File: src/rtl/intr_arbiter.sv
`default_nettype none
// ============================================================================
// Module      : intr_arbiter
// Description : Multi-source interrupt controller for the CPU control FSM.
//               It catches rising edges on the IRQ lines and latches them as
//               pending bits. A mask register selects which sources may
//               request service. The lowest enabled index wins, and the
//               request is held on intr_o until take_intr_i. Further
//               requests are then blocked until do_mret_i.
// Revision    : 1.0 - initial release
// ----------------------------------------------------------------------------
// Parameters
//   N_SRC        number of interrupt sources (2..16)
//   CAUSE_W      width of intr_cause_o, $clog2(N_SRC)
// Ports
//   clk_i        system clock, all logic on posedge
//   rst_ni       asynchronous active-low reset
//   irq_i        peripheral request lines, rising edge = new request
//   mask_we_i    load mask_wdata_i into the mask register
//   mask_wdata_i new mask value, 1 = source enabled
//   take_intr_i  FSM accepted the interrupt (1-cycle pulse)
//   do_mret_i    FSM executing MRET (1-cycle pulse)
//   intr_o       registered interrupt request
//   intr_cause_o index of selected source, valid while intr_o = 1
//   in_service_o handler active (taken, MRET not yet seen)
//   pending_o    latched pending bits, unmasked
//   mask_o       current mask register
// Configuration
//   INTR_ARBITER_SYNC_EN  when defined, IRQ passes through a 2-flop
//                         synchroniser (adds 2 cycles of latency)
// ============================================================================
module intr_arbiter #(
  parameter int N_SRC   = 4,
  parameter int CAUSE_W = $clog2(N_SRC)
) (
  input  logic               clk_i,
  input  logic               rst_ni,
  input  logic [N_SRC-1:0]   irq_i,
  input  logic               mask_we_i,
  input  logic [N_SRC-1:0]   mask_wdata_i,
  input  logic               take_intr_i,
  input  logic               do_mret_i,
  output logic               intr_o,
  output logic [CAUSE_W-1:0] intr_cause_o,
  output logic               in_service_o,
  output logic [N_SRC-1:0]   pending_o,
  output logic [N_SRC-1:0]   mask_o
);

  localparam logic [1:0] S_IDLE    = 2'd0;
  localparam logic [1:0] S_REQ     = 2'd1;
  localparam logic [1:0] S_SERVICE = 2'd2;

  logic [1:0]         state_q, state_d;
  logic [N_SRC-1:0]   irq_s;
  logic [N_SRC-1:0]   irq_q;
  logic [N_SRC-1:0]   pending_q, pending_d;
  logic [N_SRC-1:0]   mask_q;
  logic               intr_q, intr_d;
  logic               in_service_q, in_service_d;
  logic [CAUSE_W-1:0] cause_q, cause_d;
  logic [N_SRC-1:0]   new_edge;
  logic [N_SRC-1:0]   clr;
  logic [N_SRC-1:0]   eligible;
  logic [CAUSE_W-1:0] sel;

`ifdef INTR_ARBITER_SYNC_EN
  logic [N_SRC-1:0] sync1_q, sync2_q;

  always_ff @(posedge clk_i or negedge rst_ni) begin
    if (!rst_ni) begin
      sync1_q <= '0;
      sync2_q <= '0;
    end else begin
      sync1_q <= irq_i;
      sync2_q <= sync1_q;
    end
  end

  assign irq_s = sync2_q;
`else
  assign irq_s = irq_i;
`endif

  assign new_edge = irq_s & ~irq_q;
  assign eligible = pending_q & mask_q;

  // Only the source that was actually advertised to the FSM gets cleared.
  assign clr = (state_q == S_REQ && take_intr_i) ? (N_SRC'(1) << cause_q) : '0;

  // A new edge in the same cycle as the clear wins, so no request is lost.
  assign pending_d = (pending_q & ~clr) | new_edge;

  // Fixed priority: the scan runs downward, so the lowest set index wins.
  always_comb begin
    sel = '0;
    for (int i = N_SRC - 1; i >= 0; i--) begin
      if (eligible[i]) sel = CAUSE_W'(i);
    end
  end

  // State register
  always_ff @(posedge clk_i or negedge rst_ni) begin
    if (!rst_ni) begin
      state_q <= S_IDLE;
    end else begin
      state_q <= state_d;
    end
  end

  // Next-state logic
  always_comb begin
    state_d = state_q;
    case (state_q)
      S_IDLE: begin
        if (eligible != '0) state_d = S_REQ;
      end
      S_REQ: begin
        if (take_intr_i)            state_d = S_SERVICE;
        else if (eligible == '0)    state_d = S_IDLE;
      end
      S_SERVICE: begin
        if (do_mret_i) state_d = S_IDLE;
      end
      default: state_d = S_IDLE;
    endcase
  end

  // Output logic: decoded from the next state so the registered outputs
  // change on the same edge as the state.
  always_comb begin
    intr_d       = (state_d == S_REQ);
    in_service_d = (state_d == S_SERVICE);
    cause_d      = (state_d == S_REQ) ? sel : cause_q;
  end

  always_ff @(posedge clk_i or negedge rst_ni) begin
    if (!rst_ni) begin
      irq_q        <= '0;
      pending_q    <= '0;
      mask_q       <= '0;
      intr_q       <= 1'b0;
      in_service_q <= 1'b0;
      cause_q      <= '0;
    end else begin
      irq_q        <= irq_s;
      pending_q    <= pending_d;
      if (mask_we_i) mask_q <= mask_wdata_i;
      intr_q       <= intr_d;
      in_service_q <= in_service_d;
      cause_q      <= cause_d;
    end
  end

  assign intr_o       = intr_q;
  assign intr_cause_o = cause_q;
  assign in_service_o = in_service_q;
  assign pending_o    = pending_q;
  assign mask_o       = mask_q;

endmodule
`default_nettype wire
File: config.mk
export PLATFORM = asap7
export DESIGN_NAME = intr_arbiter
export DESIGN_NICKNAME = d
export VERILOG_FILES = /design/src/rtl/intr_arbiter.sv
export SDC_FILE = /design/constraint.sdc
export NUM_CORES = 1
export LEC_CHECK = 0
export BUFFER_PORTS_ARGS = -buffer_cell BUFx2_ASAP7_75t_R
export CAP_MARGIN = 20
export CORE_MARGIN = 0.5
export CORE_UTILIZATION = 53
export CORNER = TC
export CTS_CLUSTER_SIZE = 24
export DETAILED_ROUTE_END_ITERATION = 7
export GPL_ROUTABILITY_DRIVEN = 0
export PLACE_DENSITY = 0.83
export SKIP_LAST_GASP = 1
export SLEW_MARGIN = 20
export SYNTH_ARGS = -nofsm -noshare
export SYNTH_HDL_FRONTEND = slang
export SYNTH_SLANG_ARGS = --single-unit
File: constraint.sdc
# times in ps, capacitances in fF
create_clock -name clk_i -period 290 [get_ports clk_i]
set_clock_uncertainty 20 [all_clocks]
set_input_delay 58 -clock clk_i [delete_from_list [all_inputs] [get_ports clk_i]]
set_output_delay 58 -clock clk_i [all_outputs]
set_load 1 [all_outputs]
After elaboration in Yosys (flattened, before gate mapping)

Cells that the tools add are included.
Widths: inputs -> output; s select.

Register bits after elaboration: 18
Latch bits: 0
RAM bits: 0
ROM bits: 0
Output and inout port bits: 12
Logic and storage cells: 32
Memories: 0

Add/sub/neg operators: 0
Multiply operators: 0
Divide/modulo/power cells: 0
$lt $le $gt $ge: 0
Equality and inequality tests: 4
Shift-type cells: 1
Mux-type cells: 10
Bitwise logic cells: 6
Reduce and logical (&&, ||, !) cells: 4

Operators by type and width:

| cell                | count |
|---|---|
| $mux 2              | 8 |
| $and 4x4->4         | 3 |
| $not 4->4           | 2 |
| $pmux 2 s3          | 1 |
| $eq 2x1->1 const B  | 2 |
| $eq 2x2->1 const B  | 2 |
| $logic_not 4->1     | 1 |
| $mux 4              | 1 |
| $or 4x4->4          | 1 |
| $reduce_bool 4->1   | 1 |
| $shl 1x2->4 const A | 1 |
| $logic_not 2->1     | 1 |
| $logic_and 1x1->1   | 1 |

Depth between registers and ports, before layout

Gate-level depths: netlist of run 1.

Word-level depth: 6
Mapped depth: 4

Worst setup path before layout of run 1

No wires, ideal clock.

Path type: register -> register
Start: register in_service_o (netlist name)
End: register pending_q[1] (netlist: pending_o[1])
Setup time: 8.4 ps
Arrival time: 173.2 ps
Path slack: 88.3 ps
Stages on the path, launching flop included: 5
Buffers on the path: 0
Clock period less this slack: 201.7 ps
Cell sequence: DFFASRHQNx1 INVx4 OR3x2 OR3x1 AO22x2

RTL lines:

| item                   | RTL line | RTL |
|---|---|---|
| end signal: assignment | 147      | `pending_q <= pending_d;` |
| end: declaration       | 57       | `logic [N_SRC-1:0] pending_q, pending_d;` |

Final worst setup path of run 1

Start: register cause_q[0] (netlist: intr_cause_o[0])
End: output intr_cause_o[0]

RTL lines:

| item                     | RTL line | RTL |
|---|---|---|
| start: declaration       | 61       | `logic [CAUSE_W-1:0] cause_q, cause_d;` |
| start signal: assignment | 151      | `cause_q <= cause_d;` |
| end: declaration         | 44       | `output logic [CAUSE_W-1:0] intr_cause_o,` |

No word-level cell between the ends.

==> impl_metrics.ini, run 1 <==
[clock_network]
cts-resized-gates = 0
ctsLongestPathBuffers = 2
tritoncts_clock_tree = done
ctsHtreeMaxLevel = 1
clock_sink_total = 16
clk_transition_reported_paths_ps = 28
clock_insertion_delay_at_the_later_pin_of_the_skew_report_ps = 43
clock_tree.root_cell = BUFx2
cts_buffers = 3
cts_setup_buffers = 0

[placed_design]
place.port_buffers = 24
numPlacedInstances = 135
place_ws_ps = 75.4
detailed_place.area_um2 = 13.5
dp_hpwl_um = 154

[worst_setup_path]
crit-reg2reg-launch = in_service_o
worst_ep_arrival_time_ps = 167
critical_path_launch_point = intr_cause_o[0]
critical_path_cell_sequence = INVx1 > BUFx2
critical-path-max-stage-delay_ps = 71
worstPathMaxFanout = 4
worst_path_max_delay_cell = DFFASRHQNx1
cp.required_ps = 212
timing_worst_setup_path_type = register to output port
setup.worst_path.end_class = output port
critical_path.startpoint_type = register
rr_worst_depth = 4

[status]
run_status = completed

[synth]
adder_cell_area_share_of_the_yosys_netlist = 0
synth_compound_area_frac = 0.207
post_synth_cell_types = 18
synth-seq-area-share = 0.593
synth.yosys.warnings = 1
postSynthCellCount = 65
number_of_synthesized_register_bits = 16
synth_comb_area_leader = compound AO/OA/AOI/OAI gates
synthesis.area_per_instance_um2 = 0.157
netlist_area_before_placement_um2 = 10.2
basic_gate_share_of_the_synthesized_area_counting_and_or_nand_and_nor_cells = 0.113
synth-xor-area-share = 0

[die]
die_w_um = 5.39
initial_utilization = 0.548
floorplan.core_area_um2 = 18.7
die_height_um = 5.39
design.die.area_um2 = 29.1
io_pins = 25
rows = 16

[global_routing]
use_m3 = 0.182
grt_max_degree = 17
grt_pass1_vias = 753
grt.m2_usage = 0.190
grt_util_m4 = 0.0274
grt-ovfl-total = 0
grt_first_pass_wirelength_um = 310
grt_busiest_layer = M2
track_usage = 0.0904

[timing]
maxSlewHeadroom = 0.786
worst_hold_slack_ps = 9.24
setup_total_negative_slack_ps = 0
worst_pin_slew_ps = 68.6
achievable-frequency_ghz = 4.09
timing_hold_violations_final = 0
final_worst_path_period_need_ps = 245
min_period_over_period = 0.844
layout_setup_ws_ps = 45.2
unrepaired_setup_endpoints_after_global_routing = false
finalSetupViolations = 0
final_max_slew_viol_count = 0

[finish]
area_grow_syn2layout_pct = 37.7
design.final.nets = 126
fillerInstances = 100
fin_area_um2 = 14.1
n_antenna_cell = 0
finalNonFillerCells = 143
drive_gt1_frac = 0.441

[detailed_routing]
detail_route.wl_per_cell_um = 1.33
route.detailed.vias_per_inst = 5.48
via_count = 783
drtAntennaViolNets = 0
drt_iter0_drc = 3
drc_errors = 0
drt_wl_total_um = 190
drt_pass_1_iters = 4

[flow_run]
max_cap_violations = 0

[power_and_ir_drop]
power.density_nw_per_um2 = 16200
vdd.ir_drop.worst_mv = 3.91
total_leakage_power_nw = 8.62

[worst_hold_path]
hold_path_class = primary input to asynchronous set/reset pin
final cells by class:
class / instances / area (um2) / area share
clock buffer: 3 / 0.219 / 0.0155
tie: 16 / 0.700 / 0.0497
timing repair buffer: 29 / 2.11 / 0.150
sequential: 16 / 6.07 / 0.431
tap: 32 / 0.933 / 0.0663
multi-input combinational: 31 / 3.27 / 0.232
inverter: 16 / 0.773 / 0.0549
through the flow:
step | power (mW) | util
after floorplan | 0.167 | -
after global placement | 0.195 | 0.723
after detailed placement | 0.198 | 0.723
after CTS | 0.228 | 0.754
after global routing | 0.236 | 0.754
final | 0.228 | 0.754
flip-flops by register name (all words and copies together), names as in the netlist:
name          flops
in_service_o      1
irq_q             4
intr_cause_o      2
mask_o            4
intr_o            1
pending_o         4
power breakdown:
| part | internal (mW) | switching, mW | total [mW] |
|---|---|---|---|
| clock network | 0.0108 | 0.0194 | 0.0301 |
| registers | 0.0846 | 0.0166 | 0.101 |
| logic | 0.0518 | 0.0447 | 0.0965 |
cells in the mapped netlist:
cell         number  share of area
INVx2             2          0.011
NAND2x1           2          0.017
OAI21x1           1          0.011
BUFx2             1         0.0071
OR3x1             5          0.043
AO32x1            1          0.011
OR2x2             2          0.017
AO22x2            4          0.057
AO221x2           1          0.016
DFFASRHQNx1      16           0.59
OA22x2            2          0.029
OR3x2             1          0.010
OA21x2            4          0.040
AO21x1            5          0.043
INVx1            13          0.056
INVx4             1         0.0086
TIEHIx1           1         0.0043
NOR2x1            3          0.026
worst max-delay path: cells and delay by family (launching register included):
| family | cells | cell delay [ps] |
|---|---|---|
| flops | 1 | 71 |
| buf+inv | 2 | 52 |
layer usage:
| layer | up-vias | wire (um) |
|---|---|---|
| M7 | - | 0 |
| M6 | 0 | 0 |
| M5 | 0 | 12 |
| M4 | 18 | 17 |
| M3 | 58 | 96 |
| M2 | 420 | 64 |
| M1 | 287 | - |
path summary, 6_finish.rpt:
path | endpoint | slack (ps)
setup / recovery | intr_cause_o[0] | 45
hold / removal | in_service_o | 9
setup reg to reg | pending_o[1] | 76
hold reg to reg | pending_o[0] | 42
max in group asynchronous | pending_o[3] | 218
min in group clk_i | irq_q[3] | 10
cell usage in the layout (no fill, tap or decap), types with 2 or more instances in the layout:
master / n
AO21x1: 5
AO22x2: 4
BUFx2: 32
DFFASRHQNx1: 16
INVx1: 13
INVx2: 2
NAND2x1: 2
NOR2x1: 3
OA21x2: 4
OA22x2: 2
OR2x2: 2
OR3x1: 5
TIEHIx1: 16
kinds of logic after synthesis:
kind of cell,after synthesis
AND/OR/NAND/NOR,13
flip-flops,16
buffers and inverters,17
AO/OA/AOI/OAI,18
other,1
what timing repair did:
item | CTS | global route
endpoints found under the hold margin | 20 | 0
hold buffers | 5 | 0
setup endpoints to repair | 0 | 0
No activity file was read; power rests on OpenSTA's default activity.
==> inputs of run 2 (changes only) <==
- ABC_AREA: not set -> 1
- CORE_UTILIZATION: 53 -> 46
- PLACE_DENSITY: 0.83 -> 0.75
- clock period: 290 -> 200 ps (I/O delays scaled with it)
==> run 2 against run 1 <==
Net effect:
- the flow now finishes with violations (negative setup slack)
- design area up 42%
- sequential power increased by 35%
- sequential cell count stayed put
- register-to-register slack got worse by 80 ps
- critical endpoint is now mask_o[1]
- clock-buffer cell count increased by 1
- highest routed layer unchanged
- utilization up 7.5 points
- die area is 25% higher
==> impl_metrics.ini, run 2 <==
[status]
run_status = finished, violations left
failing_checks = negative setup slack

[finish]
drive_gt1_frac = 0.561
area_grow_syn2layout_pct = 72.6
fillerInstances = 122
design.final.nets = 185
finalNonFillerCells = 207
n_antenna_cell = 0
mostFrequentLayoutCells = BUFx3 (48), BUFx2 (30), DFFASRHQNx1 (16), TIEHIx1 (16), NAND2x1 (11)
final_core_utilization = 0.829
mostFrequentLayoutCell = BUFx3

[placed_design]
dp_hpwl_um = 148
place.port_buffers = 24
numPlacedInstances = 159
place_ws_ps = 1.49

[flow_run]
max_cap_violations = 0

[worst_setup_path]
timing.reg2reg.setup_slack_ps = -4
crit-reg2reg-launch = pending_o[3]
worstPathMaxFanout = 2
critical_path.startpoint_type = register
critical-path-max-stage-delay_ps = 67
critical_path_cell_sequence = BUFx3 > INVx2 > BUFx3
worst_ep_arrival_time_ps = 160
cp.required_ps = 140
rr_worst_depth = 6
setup.worst_path.end_class = output port
worst_path_max_delay_cell = DFFASRHQNx1
rr_endpoint = intr_cause_o[0]
timing.critical_path.mode_cell = BUFx3
timing_worst_setup_path_type = register to output port

[synth]
number_of_synthesized_register_bits = 16
postSynthCellCount = 78
post_synth_cell_types = 15
netlist_area_before_placement_um2 = 11.6
post-synth-top-count-cell = DFFASRHQNx1
post-synth-top-area-cell = DFFASRHQNx1
ys.flop_type = DFFASRHQNx1
synth.yosys.warnings = 1
synthesis.area_per_instance_um2 = 0.149
yosys-top-cells-area = DFFASRHQNx1 (52%), NAND2x1 (9.8%), OAI21x1 (7.0%), NOR2x1 (6.8%), NOR2x2 (5.0%)
synth.cells.most_frequent = DFFASRHQNx1 (16), INVx1 (13), NAND2x1 (13)
synth-seq-area-share = 0.523
asyncSetResetFlopFracSynth = 1.00
synth_top_area_share = 0.523

[detailed_routing]
drt_iter0_drc = 9
wl_m3_um = 138
drc_errors = 0
detail_route.wl_per_cell_um = 1.19
route.detailed.vias_per_inst = 4.81
m2Wirelength_um = 82
drt_pass_1_iters = 2
m4WireLength_um = 15
drt_wl_total_um = 247
via_count = 995
drtAntennaViolNets = 0

[worst_hold_path]
worstHoldStart = mask_we_i
hold_path_class = primary input to register
worst_hold_path.num_cells = 2
min_delay_worst_endpoint = mask_o[3]

[power_and_ir_drop]
vdd.ir_drop.worst_mv = 12.4
power.density_nw_per_um2 = 24300
total_leakage_power_nw = 15.7

[clock_network]
cts_buffers = 3
clock_sink_total = 16
tritoncts_clock_tree = done
clk_transition_reported_paths_ps = 29
ctsLongestPathBuffers = 2
ctsHtreeMaxLevel = 1
clock_tree.root_cell = BUFx2
clock_insertion_delay_at_the_later_pin_of_the_skew_report_ps = 44

[timing]
unrepaired_setup_endpoints_after_global_routing = true
min_period_over_period = 1.10
finalSetupViolations = 13
maxSlewHeadroom = 0.783
timing_hold_violations_final = 0
worst_pin_slew_ps = 69.6
achievable-frequency_ghz = 4.54
final_worst_path_period_need_ps = 220
layout_setup_ws_ps = -20.2
final_max_slew_viol_count = 0
setup_total_negative_slack_ps = -133

[die]
io_pins = 25
floorplan.core_area_um2 = 24.1
die_w_um = 6.02
rows = 18
design.die.area_um2 = 36.2
die_height_um = 6.02
initial_utilization = 0.480

[global_routing]
track_usage = 0.0927
grt_pass1_vias = 964
grt_first_pass_wirelength_um = 404
grt_max_degree = 17
grt-ovfl-total = 0
==> run 2: worst max path at each step <==
stage	start	end	slack (ps)	depth (start not counted)
floorplan	mask_o[0]	intr_cause_o[0]	3	5
global placement	in_service_o	pending_o[0]	4	4
detailed placement	pending_o[0]	intr_cause_o[0]	1	5
CTS	mask_o[2]	mask_o[2]	-18	3
global route	mask_o[1]	mask_o[1]	-25	3
finish	mask_o[1]	mask_o[1]	-20	3
==> run 2: cells by family after synthesis <==
kind of cell | count (synthesis) | share of synthesized area
simple gates | 30 | 0.257
compound gates | 16 | 0.155
flops | 16 | 0.523
buf+inv | 15 | 0.0616
other cells | 1 | 0.00377
==> run 2: final cells by class <==
class | instances | area, um2 | share of cell area
repair buffers | 75 | 6.17 | 0.308
flip-flops and latches | 16 | 6.07 | 0.303
multi-input cells | 46 | 4.90 | 0.245
well taps | 36 | 1.05 | 0.0525
inverters | 14 | 0.729 | 0.0364
tie cells | 16 | 0.700 | 0.0350
clock buffers | 4 | 0.394 | 0.0197
==> run 2: where the power goes <==
group | switching, mW | internal (mW)
Combinational | 0.134 | 0.153
Clock | 0.0300 | 0.0321
Sequential | 0.0174 | 0.118
Total | 0.182 | 0.304
==> run 2: layer usage <==
layer	share of wire	track usage
M6	0	0
M2	0.33	0.181
M4	0.061	0.0182
M7	0	0
M3	0.56	0.210
M5	0.040	0.0411
==> run 2: timing repair <==
item	CTS	global route
setup buffers	22	7
endpoints found under the hold margin	29	0
hold buffers	15	0
setup endpoints to repair	12	17
resized for setup	18	3
pin swaps	0	1
==> run 2: stage by stage <==
| step | power, mW | area, um2 | hold WS, ps |
|---|---|---|---|
| after floorplan | 0.266 | 12.2 | -1.16 |
| after global placement | 0.321 | 15.6 | 27.3 |
| after detailed placement | 0.323 | 15.6 | 27.5 |
| after CTS | 0.455 | 19.3 | 4.54 |
| after global routing | 0.503 | 20.0 | 2.91 |
| final | 0.485 | 20.0 | 4.74 |
==> run 2: worst max-delay path: cells and delay by family (launching register included) <==
| family | cells | cell delay, ps |
|---|---|---|
| buffers and inverters | 3 | 49 |
| flip-flops | 1 | 67 |
==> inputs of run 3 (changes only) <==
- CTS_CLUSTER_DIAMETER: not set -> 5
- PLACE_DENSITY: 0.75 -> 0.76
==> run 3 against run 2 <==
Net effect:
- combinational power decreased by 7%
- design area decreased by 1.6%
- power decreased by 4.1%
- the run still ends with negative setup slack unresolved
- worst setup slack improved by 2.2 ps
- sequential share of layout area increased by 0.49 points
- non-clock buffer count decreased by 4
- sequential cell count unchanged
- utilization decreased by 1.3 points
- clock power decreased by 2%
- via count decreased by 0.10%
- critical endpoint is now mask_o[3]
==> impl_metrics.ini, run 3 (synthesis results as in run 2) <==
[detailed_routing]
m4WireLength_um = 23
drc_errors = 0
detail_route.wl_per_cell_um = 1.10
route.detailed.vias_per_inst = 4.90
drtAntennaViolNets = 0
drt_wl_total_um = 224
via_count = 994
drt_pass_1_iters = 3
drt_iter0_drc = 9
wl_m3_um = 113
m2Wirelength_um = 77

[die]
die_w_um = 6.02
rows = 18
initial_utilization = 0.480
floorplan.core_area_um2 = 24.1
die_height_um = 6.02
design.die.area_um2 = 36.2
io_pins = 25

[timing]
finalSetupViolations = 14
final_max_slew_viol_count = 0
achievable-frequency_ghz = 4.59
worst_pin_slew_ps = 67.6
final_worst_path_period_need_ps = 218
setup_total_negative_slack_ps = -126
maxSlewHeadroom = 0.789
timing_hold_violations_final = 0
min_period_over_period = 1.09
unrepaired_setup_endpoints_after_global_routing = true
layout_setup_ws_ps = -18.0

[worst_setup_path]
critical_path.startpoint_type = register
worst_ep_arrival_time_ps = 158
worst_path_max_delay_cell = DFFASRHQNx1
critical_path_cell_sequence = BUFx6f > INVx3 > BUFx6f
critical-path-max-stage-delay_ps = 68
setup.worst_path.end_class = output port
worstPathMaxFanout = 2
timing_worst_setup_path_type = register to output port
timing.critical_path.mode_cell = BUFx6f
cp.required_ps = 140

[clock_network]
clock_tree.root_cell = BUFx2
cts_buffers = 3
clock_insertion_delay_at_the_later_pin_of_the_skew_report_ps = 43
clock_sink_total = 16
clk_transition_reported_paths_ps = 27
tritoncts_clock_tree = done
ctsLongestPathBuffers = 2
ctsHtreeMaxLevel = 1

[status]
failing_checks = negative setup slack
run_status = finished, violations left

[power_and_ir_drop]
net_switching_power_of_the_design_mw = 0.174
clkPwrFrac = 0.131
power.density_nw_per_um2 = 23600
switching_part_of_the_total_power = 0.374
total_internal_power_mw = 0.291
share_seq_of_total_power = 0.293
vdd.ir_drop.worst_mv = 11.1
comb_power_share = 0.577
total_leakage_power_nw = 15.4

[global_routing]
grt-ovfl-total = 0
grt_first_pass_wirelength_um = 408
grt_max_degree = 17
track_usage = 0.0925
grt_pass1_vias = 995

[finish]
design.final.nets = 181
drive_gt1_frac = 0.545
fin_area_um2 = 19.7
fillerInstances = 117
area_grow_syn2layout_pct = 69.8
final_core_utilization = 0.815
mostFrequentLayoutCell = BUFx3
n_antenna_cell = 0
mostFrequentLayoutCells = BUFx3 (42), BUFx2 (30), DFFASRHQNx1 (16), TIEHIx1 (16), NAND2x1 (13)

[placed_design]
detailed_place.area_um2 = 15.6
place.port_buffers = 24
dp_hpwl_um = 154

[worst_hold_path]
hold_path_class = primary input to register

[flow_run]
max_cap_violations = 0
[run 3: cell count changes in the layout (fill, tap and decap cells not counted)]
cell,delta
NAND2x1,+2
INVx3,+1
BUFx3,-6
INVx1,-1
NAND2x2,-2
BUFx6f,+2
[run 3: path summary, 6_finish.rpt]
path | start | to | slack, ps | depth (start not counted)
max | mask_o[3] | mask_o[3] | -18 | 3
min in group asynchronous | rst_ni | irq_q[1] | 8 | 3
max in group asynchronous | rst_ni | intr_cause_o[1] | 130 | 3
min reg2reg | irq_q[3] | pending_o[3] | 41 | 2
max reg2reg | in_service_o | intr_cause_o[0] | -7 | 5
min | mask_we_i | mask_o[3] | 5 | 2
[run 3: per-stage QoR]
| stage | setup WS [ps] | cells | power [mW] | hold slack [ps] |
|---|---|---|---|---|
| 2_1_floorplan | 2.51 | 93 | 0.266 | -1.16 |
| 3_3_place_gp | 3.33 | 158 | 0.318 | 27.4 |
| 3_5_place_dp | -0.725 | 158 | 0.321 | 27.5 |
| 4_1_cts | -17.7 | 201 | 0.458 | 4.54 |
| 5_1_grt | -26.2 | 203 | 0.484 | 1.87 |
| 6_report | -18.0 | 203 | 0.465 | 5.32 |
[run 3: area by class of cell]
cell class | instances | area, um2 | area share
Multi-Input combinational cell | 46 | 4.78 | 0.243
Tie cell | 16 | 0.700 | 0.0356
Sequential cell | 16 | 6.07 | 0.308
Timing Repair Buffer | 71 | 5.93 | 0.301
Inverter | 14 | 0.758 | 0.0385
Clock buffer | 4 | 0.394 | 0.0200
Tap cell | 36 | 1.05 | 0.0533
[run 3: power groups by stage]
stage	logic [mW]	registers (mW)	clock network, mW
global route	0.281	0.138	0.0654
CTS	0.261	0.136	0.0611
global placement	0.168	0.150	0
detailed placement	0.170	0.151	0
floorplan	0.113	0.153	0
finish	0.268	0.136	0.0608
[run 3: timing repair]
item	4_1_cts	5_1_grt
setup buffers	24	2
endpoints found under the setup margin	13	17
pin swaps	1	1
hold buffers	15	0
gates resized for setup	19	3
endpoints found under the hold margin	29	0
[run 3: metal layers]
metal	vias to the layer above	share of wire	track usage
M7	-	0	0
M6	0	0	0
M5	0	0.040	0.0362
M4	12	0.10	0.0375
M3	60	0.50	0.186
M2	523	0.34	0.196
M1	399	-	-
[run 3: worst max-delay path, delay by kind of cell (launching register included)]
kind / cells / cell delay, ps
buffers and inverters: 3 / 46
flip-flops: 1 / 68
